<file path="config.mk">
export PLATFORM = ihp-sg13g2
export DESIGN_NAME = id_ex_latch
export DESIGN_NICKNAME = d
export VERILOG_FILES = /design/src/rtl/id_ex_latch.sv
export SDC_FILE = /design/constraint.sdc
export NUM_CORES = 1
export LEC_CHECK = 0
export BUFFER_PORTS_ARGS = -buffer_cell sg13g2_buf_2
export CORE_UTILIZATION = 52
export DETAILED_ROUTE_END_ITERATION = 16
export PLACE_DENSITY = 0.9
export REMOVE_ABC_BUFFERS = 1
export SLEW_MARGIN = 20
export SYNTH_ARGS = -nofsm -noshare
export SYNTH_HDL_FRONTEND = slang
export SYNTH_SLANG_ARGS = --single-unit
</file>
<file path="constraint.sdc">
create_clock -name clk -period 10.9 [get_ports clk]
set_input_delay 2.18 -clock clk [delete_from_list [all_inputs] [get_ports clk]]
set_output_delay 2.18 -clock clk [all_outputs]
set_load 0.05 [all_outputs]
</file>
<file path="src/rtl/id_ex_latch.sv">
// id_ex_latch: ID/EX pipeline register with stall, flush, bubble counter; optional load-use detect via ID_EX_HAZARD_DETECT_EN
module id_ex_latch #(
  parameter int DW   = 32,
  parameter int CNTW = 16
) (
  input  logic            clk,
  input  logic            rst,
  input  logic [1:0]      ctlwb_in,
  input  logic [2:0]      ctlm_in,
  input  logic [3:0]      ctlex_in,
  input  logic [DW-1:0]   npc_in,
  input  logic [DW-1:0]   readdat1_in,
  input  logic [DW-1:0]   readdat2_in,
  input  logic [DW-1:0]   signext_in,
  input  logic [4:0]      rs_in,
  input  logic [4:0]      rt_in,
  input  logic [4:0]      rd_in,
  input  logic            valid_in,
  input  logic            stall,
  input  logic            flush,
  output logic [1:0]      wb_out,
  output logic [2:0]      m_out,
  output logic [3:0]      ex_out,
  output logic [DW-1:0]   npc_out,
  output logic [DW-1:0]   readdat1_out,
  output logic [DW-1:0]   readdat2_out,
  output logic [DW-1:0]   signext_out,
  output logic [4:0]      rs_out,
  output logic [4:0]      rt_out,
  output logic [4:0]      rd_out,
  output logic            valid_out,
  output logic            hazard_stall,
  output logic [CNTW-1:0] bubble_cnt
);
  logic hazard;
  logic bubble;
`ifdef ID_EX_HAZARD_DETECT_EN
  // m_out[1] is MemRead: a load in EX whose target feeds the decode instruction
  assign hazard = valid_out & m_out[1] & valid_in & (rt_out == rs_in | rt_out == rt_in);
`else
  assign hazard = 1'b0;
`endif
  assign hazard_stall = hazard;
  assign bubble = flush | hazard;
  always_ff @(posedge clk or posedge rst)
    if (rst) begin
      wb_out       <= '0;
      m_out        <= '0;
      ex_out       <= '0;
      npc_out      <= '0;
      readdat1_out <= '0;
      readdat2_out <= '0;
      signext_out  <= '0;
      rs_out       <= '0;
      rt_out       <= '0;
      rd_out       <= '0;
      valid_out    <= 1'b0;
      bubble_cnt   <= '0;
    end else if (bubble | ~stall) begin
      wb_out       <= bubble ? '0 : ctlwb_in;
      m_out        <= bubble ? '0 : ctlm_in;
      ex_out       <= bubble ? '0 : ctlex_in;
      valid_out    <= bubble ? 1'b0 : valid_in;
      npc_out      <= npc_in;
      readdat1_out <= readdat1_in;
      readdat2_out <= readdat2_in;
      signext_out  <= signext_in;
      rs_out       <= rs_in;
      rt_out       <= rt_in;
      rd_out       <= rd_in;
      if (bubble && ~&bubble_cnt) bubble_cnt <= bubble_cnt + CNTW'(1);
    end
endmodule

</file>
==> impl_metrics.yaml, run 1 <==
worst_setup_path:
  worstPathRequired_ns: 11.15
  critPathCaptureType: "flop"
  start_kind: "input port"
  crit_fanout: 8
  rr_worst_depth: 5
  cp.arrival_ns: 3.71
  path_class: "input port to flop"
sta:
  finalCritPeriodShare: 0.317
  drv_fanout: 1
  finalCriticalPeriod_ns: 3.46
  worst_slew_pin_slew_ns: 0.262
  rsz0062_at_grt: "no"
  hold_viol: 0
  slew_headroom: 0.896
  final.setup_skew_ns: 0.00555
  setup_viol: 0
  max_freq_mhz: 289
  tns_ns: 0
  slew_viol_final: 0
  whs_ns: 0.310
pwr:
  p_seq_frac: 0.515
  p_int_mw: 1.41
  leakage_nw: 516
  clkPwrFrac: 0.357
  p_sw_uw: 372
  peakVddDrop_mv: 1.22
  p_sw_frac: 0.209
  power_density_nw_per_um2: 107
  power.total_mw: 1.78
  pwr-share-comb: 0.127
global_route:
  antenna_found_initial: 0
  grt_pass1_wl_um: 41700
  grt_pass1_vias: 5300
  grt_max_degree: 17
  grt_usage: 0.108
  grt_overflow_total: 0
clocking:
  cts_root_buf: "buf_8"
  clock_latency_ns: 0.37
  postCtsSetupRepairBufs: 0
  htreeDepth: 5
  cts_tree: "done"
  cts.clk_slew.worst_paths_ns: 0.03
  cts.sinks: 169
  clockBufferDepth: 3
  cts_resized: 0
  cts_buffers: 49
  cts_hold_buf: 0
synthesis:
  syn_inst: 427
  synth.yosys.seq_area_share: 0.690
  ys.flop_type: "dfrbpq_1"
  ys_seq_elements: 169
  synth_area_leaders: "dfrbpq_1 69%, mux2_1 22%, buf_2 1.2%"
  synth_cell_types: 24
  synth_area_leader_cell: "dfrbpq_1"
  syn_area_um2: 12000
  synth_top_area_frac: 0.690
  synth.avg_cell_area_um2: 28.1
  synth-warning-count: 1
floorplanning:
  io_pins: 327
  initial_core_util: 0.538
  die_x_um: 187
  taps: 0
  row_count: 39
  die_h_um: 187
  coreArea_um2: 22300
  die_area_um2: 34900
placement:
  port_buffers: 325
  gp_congestion: 0.604
  hpwl_um: 22900
route:
  viasPerCell: 5.81
  post_drt_wl_per_cell_um: 34.8
  ant_nets: 0
  drt-initial-drc-count: 310
  dr.pass1.iters: 4
  vias: 4870
  totalWireLength_um: 29200
  drt_drc_violations_left: 0
cells_and_area:
  layout_common_cells: "325 x buf_2, 169 x dfrbpq_1, 148 x mux2_1, 51 x buf_1, 33 x buf_8"
  syn2layout_area_growth_pct: 38.8
  diodes: 0
  multi_input_area_um2: 3480
  final_nets: 988
  layout-drive-gt1-share: 0.447
  fillers: 838
  seqCellArea_um2: 8280
  final_common_cell: "buf_2"
job:
  drv_cap: 0
hold_path:
  worstHoldPathCells: 2
  hold_class: "flop to flop"
outcome:
  violations: "fanout limit"
  outcome: "complete, but fails checks"
-- sequential cells by signal, indices dropped and copies added, names as in the netlist --
| name | flops |
|---|---|
| rd_out | 5 |
| valid_out | 1 |
| readdat2_out | 32 |
| m_out | 3 |
| npc_out | 32 |
| rs_out | 5 |
| rt_out | 5 |
| bubble_cnt | 16 |
| ex_out | 4 |
| wb_out | 2 |
| readdat1_out | 32 |
| signext_out | 32 |
-- path summary, 6_finish.rpt --
kind | startpoint | to | slack [ns]
worst min-delay path | wb_out[0] | wb_out[0] | 0.31
worst min register to register | wb_out[0] | wb_out[0] | 0.31
worst max-delay path | flush | signext_out[1] | 7.44
max in group asynchronous | rst | readdat2_out[5] | 7.54
worst max register to register | bubble_cnt[1] | bubble_cnt[9] | 9.75
min in group asynchronous | rst | readdat1_out[3] | 2.10
-- layer usage --
metal / part of all wire / GRT usage / vias to the layer above / wire length (um)
Metal2: 0.55 / 0.279 / 2334 / 16100
Metal5: 0 / 0 / - / 0
Metal4: 0.019 / 0.00116 / 0 / 543
Metal3: 0.43 / 0.165 / 76 / 12500
Metal1: - / - / 2460 / -
-- through the flow --
step / cell area [um2] / worst slack (ns) / util / std cells
floorplan: 11800 / 5.10 / - / 404
global placement: 15100 / 7.12 / 0.677 / 780
detailed placement: 15100 / 7.04 / 0.677 / 780
CTS: 16600 / 7.44 / 0.747 / 838
global route: 16600 / 7.31 / 0.747 / 838
finish: 16600 / 7.44 / 0.747 / 838
-- cells by family after synthesis --
| group | Yosys count | share of synthesized area |
|---|---|---|
| AO/OA/AOI/OAI | 18 | 0.0139 |
| flip-flops | 169 | 0.690 |
| XOR/XNOR | 4 | 0.00484 |
| buffers and inverters | 25 | 0.0192 |
| multiplexers | 148 | 0.224 |
| other | 1 | 0.000605 |
| AND/OR/NAND/NOR | 62 | 0.0475 |
-- cells in the mapped netlist (3+ instances only) --
master      n
dfrbpq_1  169
and2_1      7
nand2b_1   13
nand4_1     8
buf_1       5
nand3_1     3
mux2_1    148
buf_2      16
nand2_1    15
and4_1      3
a21oi_1    15
nor2_1      6
-- power groups by stage --
stage          clock, mW  sequential (mW)  combinational, mW
5_1_grt            0.669            0.922              0.237
3_3_place_gp           0            0.920              0.222
6_report           0.636            0.917              0.227
4_1_cts            0.641            0.918              0.228
2_1_floorplan          0             1.02             0.0741
3_5_place_dp           0            0.922              0.227
-- worst max-delay path: stages --
cell	delay [ns]
buf_2	0.09
nand2b_1	0.18
buf_1	0.21
buf_1	0.19
buf_1	0.17
buf_1	0.21
buf_1	0.24
mux2_1	0.22
-- layout make-up --
class | instances | area share
Sequential cell | 169 | 0.497
Timing Repair Buffer | 376 | 0.199
Clock inverter | 9 | 0.00294
Tie cell | 1 | 0.000436
Inverter | 2 | 0.000654
Clock buffer | 49 | 0.0903
Multi-Input combinational cell | 232 | 0.209
(Power assumes the default switching activity.)
==> run 2: changes to the inputs <==
--- a/config.mk
+++ b/config.mk
@@ -5,10 +5,11 @@
 export SDC_FILE = /design/constraint.sdc
 export NUM_CORES = 1
 export LEC_CHECK = 0
+export ABC_AREA = 1
 export BUFFER_PORTS_ARGS = -buffer_cell sg13g2_buf_2
-export CORE_UTILIZATION = 52
+export CORE_UTILIZATION = 43
 export DETAILED_ROUTE_END_ITERATION = 16
-export PLACE_DENSITY = 0.9
+export PLACE_DENSITY = 0.79
 export REMOVE_ABC_BUFFERS = 1
 export SLEW_MARGIN = 20
 export SYNTH_ARGS = -nofsm -noshare
==> constraint.sdc (replaced) <==
create_clock -name clk -period 2.9 [get_ports clk]
set_input_delay 0.58 -clock clk [delete_from_list [all_inputs] [get_ports clk]]
set_output_delay 0.58 -clock clk [all_outputs]
set_load 0.05 [all_outputs]
==> run 2 against run 1 <==
Effect of this change: the flow still finishes with violations (fanout limit); via count decreased by 0.92%; critical path depth increased by 3; critical path type is now flop to flop; clock skew increased by 0.0011 ns; largest power group unchanged; critical endpoint is now bubble_cnt[1]; hold slack got worse by 0.013 ns; wire length decreased by 6.1%; highest routed layer unchanged; power increased to 3.7 times the previous value.
==> impl_metrics.yaml, run 2 <==
route:
  drt_drc_violations_left: 0
  vias: 4825
  drt-initial-drc-count: 184
  ant_nets: 0
  post_drt_wl_per_cell_um: 30.9
  dr.pass1.iters: 5
  totalWireLength_um: 27400
  viasPerCell: 5.45
cells_and_area:
  seqCellArea_um2: 8280
  layout-drive-gt1-share: 0.455
  fillers: 1348
  fin_cells: 885
  final_common_cell: "buf_2"
  diodes: 0
  syn2layout_area_growth_pct: 39.4
  multi_input_area_um2: 3570
  final_nets: 1035
  layout_common_cells: "326 x buf_2, 169 x dfrbpq_1, 143 x mux2_1, 60 x buf_1, 35 x buf_8"
clocking:
  postCtsSetupRepairBufs: 0
  htreeDepth: 5
  cts_hold_buf: 0
  cts_tree: "done"
  clock_latency_ns: 0.37
  cts_resized: 0
  cts.sinks: 169
  cts_buffers: 49
  clockBufferDepth: 3
  cts_root_buf: "buf_8"
  cts.clk_slew.worst_paths_ns: 0.03
floorplanning:
  taps: 0
  die_h_um: 203
  io_pins: 327
  coreArea_um2: 27900
  initial_core_util: 0.437
  die_area_um2: 41400
  die_x_um: 203
  row_count: 44
sta:
  finalCritPeriodShare: 0.764
  final.setup_skew_ns: 0.00660
  tns_ns: 0
  setup_viol: 0
  whs_ns: 0.298
  max_freq_mhz: 451
  rsz0062_at_grt: "no"
  setup_slack_ns: 0.684
  hold_viol: 0
  drv_fanout: 1
  slew_viol_final: 0
  slew_headroom: 0.890
  worst_slew_pin_slew_ns: 0.277
  finalCriticalPeriod_ns: 2.22
outcome:
  outcome: "complete, but fails checks"
  violations: "fanout limit"
synthesis:
  synth.yosys.seq_area_share: 0.679
  synth_area_leader_cell: "dfrbpq_1"
  syn_area_um2: 12200
  post-synth-top-count-cell: "dfrbpq_1"
  syn_inst: 462
  synth-warning-count: 1
  synth_area_leaders: "dfrbpq_1 68%, mux2_1 21%, nand3_1 2.0%"
  synth_top_area_frac: 0.679
  synth_cell_types: 21
  synth_commonest_cells: "169 x dfrbpq_1, 143 x mux2_1, 27 x nand3_1"
  ys.flop_type: "dfrbpq_1"
  ys_seq_elements: 169
  synth.avg_cell_area_um2: 26.4
pwr:
  clkPwrFrac: 0.360
  p_sw_mw: 1.34
  power_density_nw_per_um2: 389
  p_seq_frac: 0.514
  pwr-share-comb: 0.126
  p_int_mw: 5.27
  p_sw_frac: 0.203
  leakage_nw: 836
  peakVddDrop_mv: 5.74
worst_setup_path:
  critPathCaptureType: "flop"
  worstSetupStartpoint: "bubble_cnt[0]"
  path_class: "flop to flop"
  crit_fanout: 8
  cp.arrival_ns: 2.47
  reg2reg_from: "bubble_cnt[0]"
  start_kind: "flop"
  worstPathRequired_ns: 3.15
placement:
  dp.cells: 827
  port_buffers: 325
  place_worst_setup_slack_ns: 0.708
  gp_congestion: 0.605
  hpwl_um: 22000
job:
  drv_cap: 0
global_route:
  grt_pass1_wl_um: 40500
  grt_usage: 0.0879
  antenna_found_initial: 0
  grt_util_metal4: 0
  grt_overflow_total: 0
  grt_pass1_vias: 5457
  grt_util_metal2: 0.194
  grt_busiest_layer: "Metal2"
  global_route.usage.metal3: 0.160
  grt_max_degree: 17
hold_path:
  hold_class: "flop to flop"
  hp-start: "bubble_cnt[3]"
run 2: layout make-up:
cell class              count  area share
clock buffers              49      0.0885
clock inverters             9     0.00288
inverters                  24     0.00768
multi-input cells         244       0.210
flip-flops and latches    169       0.487
tie cells                   1    0.000427
repair buffers            389       0.203
run 2: critical path, cell delays in order (launching register included):
cell,delay [ns]
dfrbpq_1,0.24
nand2_2,0.10
nor3_2,0.14
nand4_1,0.23
nor3_2,0.17
nand3_1,0.22
nor3_2,0.17
nand3_1,0.29
nand2_2,0.17
buf_1,0.25
nand2_2,0.08
nand2_2,0.03
run 2: metrics by stage:
stage | util | power (mW) | cell area (um2)
detailed placement | 0.553 | 4.26 | 15400
global placement | 0.553 | 4.25 | 15400
global route | 0.608 | 6.81 | 17000
floorplan | - | 4.07 | 12000
CTS | 0.608 | 6.65 | 17000
finish | 0.608 | 6.62 | 17000
run 2: cells by family after synthesis:
family	count (synthesis)	share of synthesized area
flip-flops	169	0.679
buffers and inverters	48	0.0277
AND/OR/NAND/NOR	79	0.0608
multiplexers	143	0.213
AO/OA/AOI/OAI	15	0.0112
other	1	0.000595
XOR/XNOR	7	0.00833
run 2: worst paths after layout:
kind,endpoint,slack [ns],cells after the start
worst min register to register,bubble_cnt[3],0.30,2
worst max register to register,bubble_cnt[1],0.68,11
min in group asynchronous,signext_out[1],0.50,2
worst min-delay path,bubble_cnt[3],0.30,2
max in group asynchronous,signext_out[14],1.60,6
worst max-delay path,bubble_cnt[1],0.68,11
run 2: power by group through the flow:
stage / clock network (mW) / logic (mW) / registers, mW
2_1_floorplan: 0 / 0.300 / 3.77
3_3_place_gp: 0 / 0.832 / 3.42
3_5_place_dp: 0 / 0.838 / 3.42
4_1_cts: 2.41 / 0.840 / 3.40
5_1_grt: 2.51 / 0.876 / 3.42
6_report: 2.38 / 0.834 / 3.40
run 2: layer usage:
metal,vias to the layer above,wire [um],share of wire
Metal5,-,0,0
Metal4,0,128,0.0047
Metal3,26,13700,0.50
Metal2,2233,13500,0.49
Metal1,2566,-,-
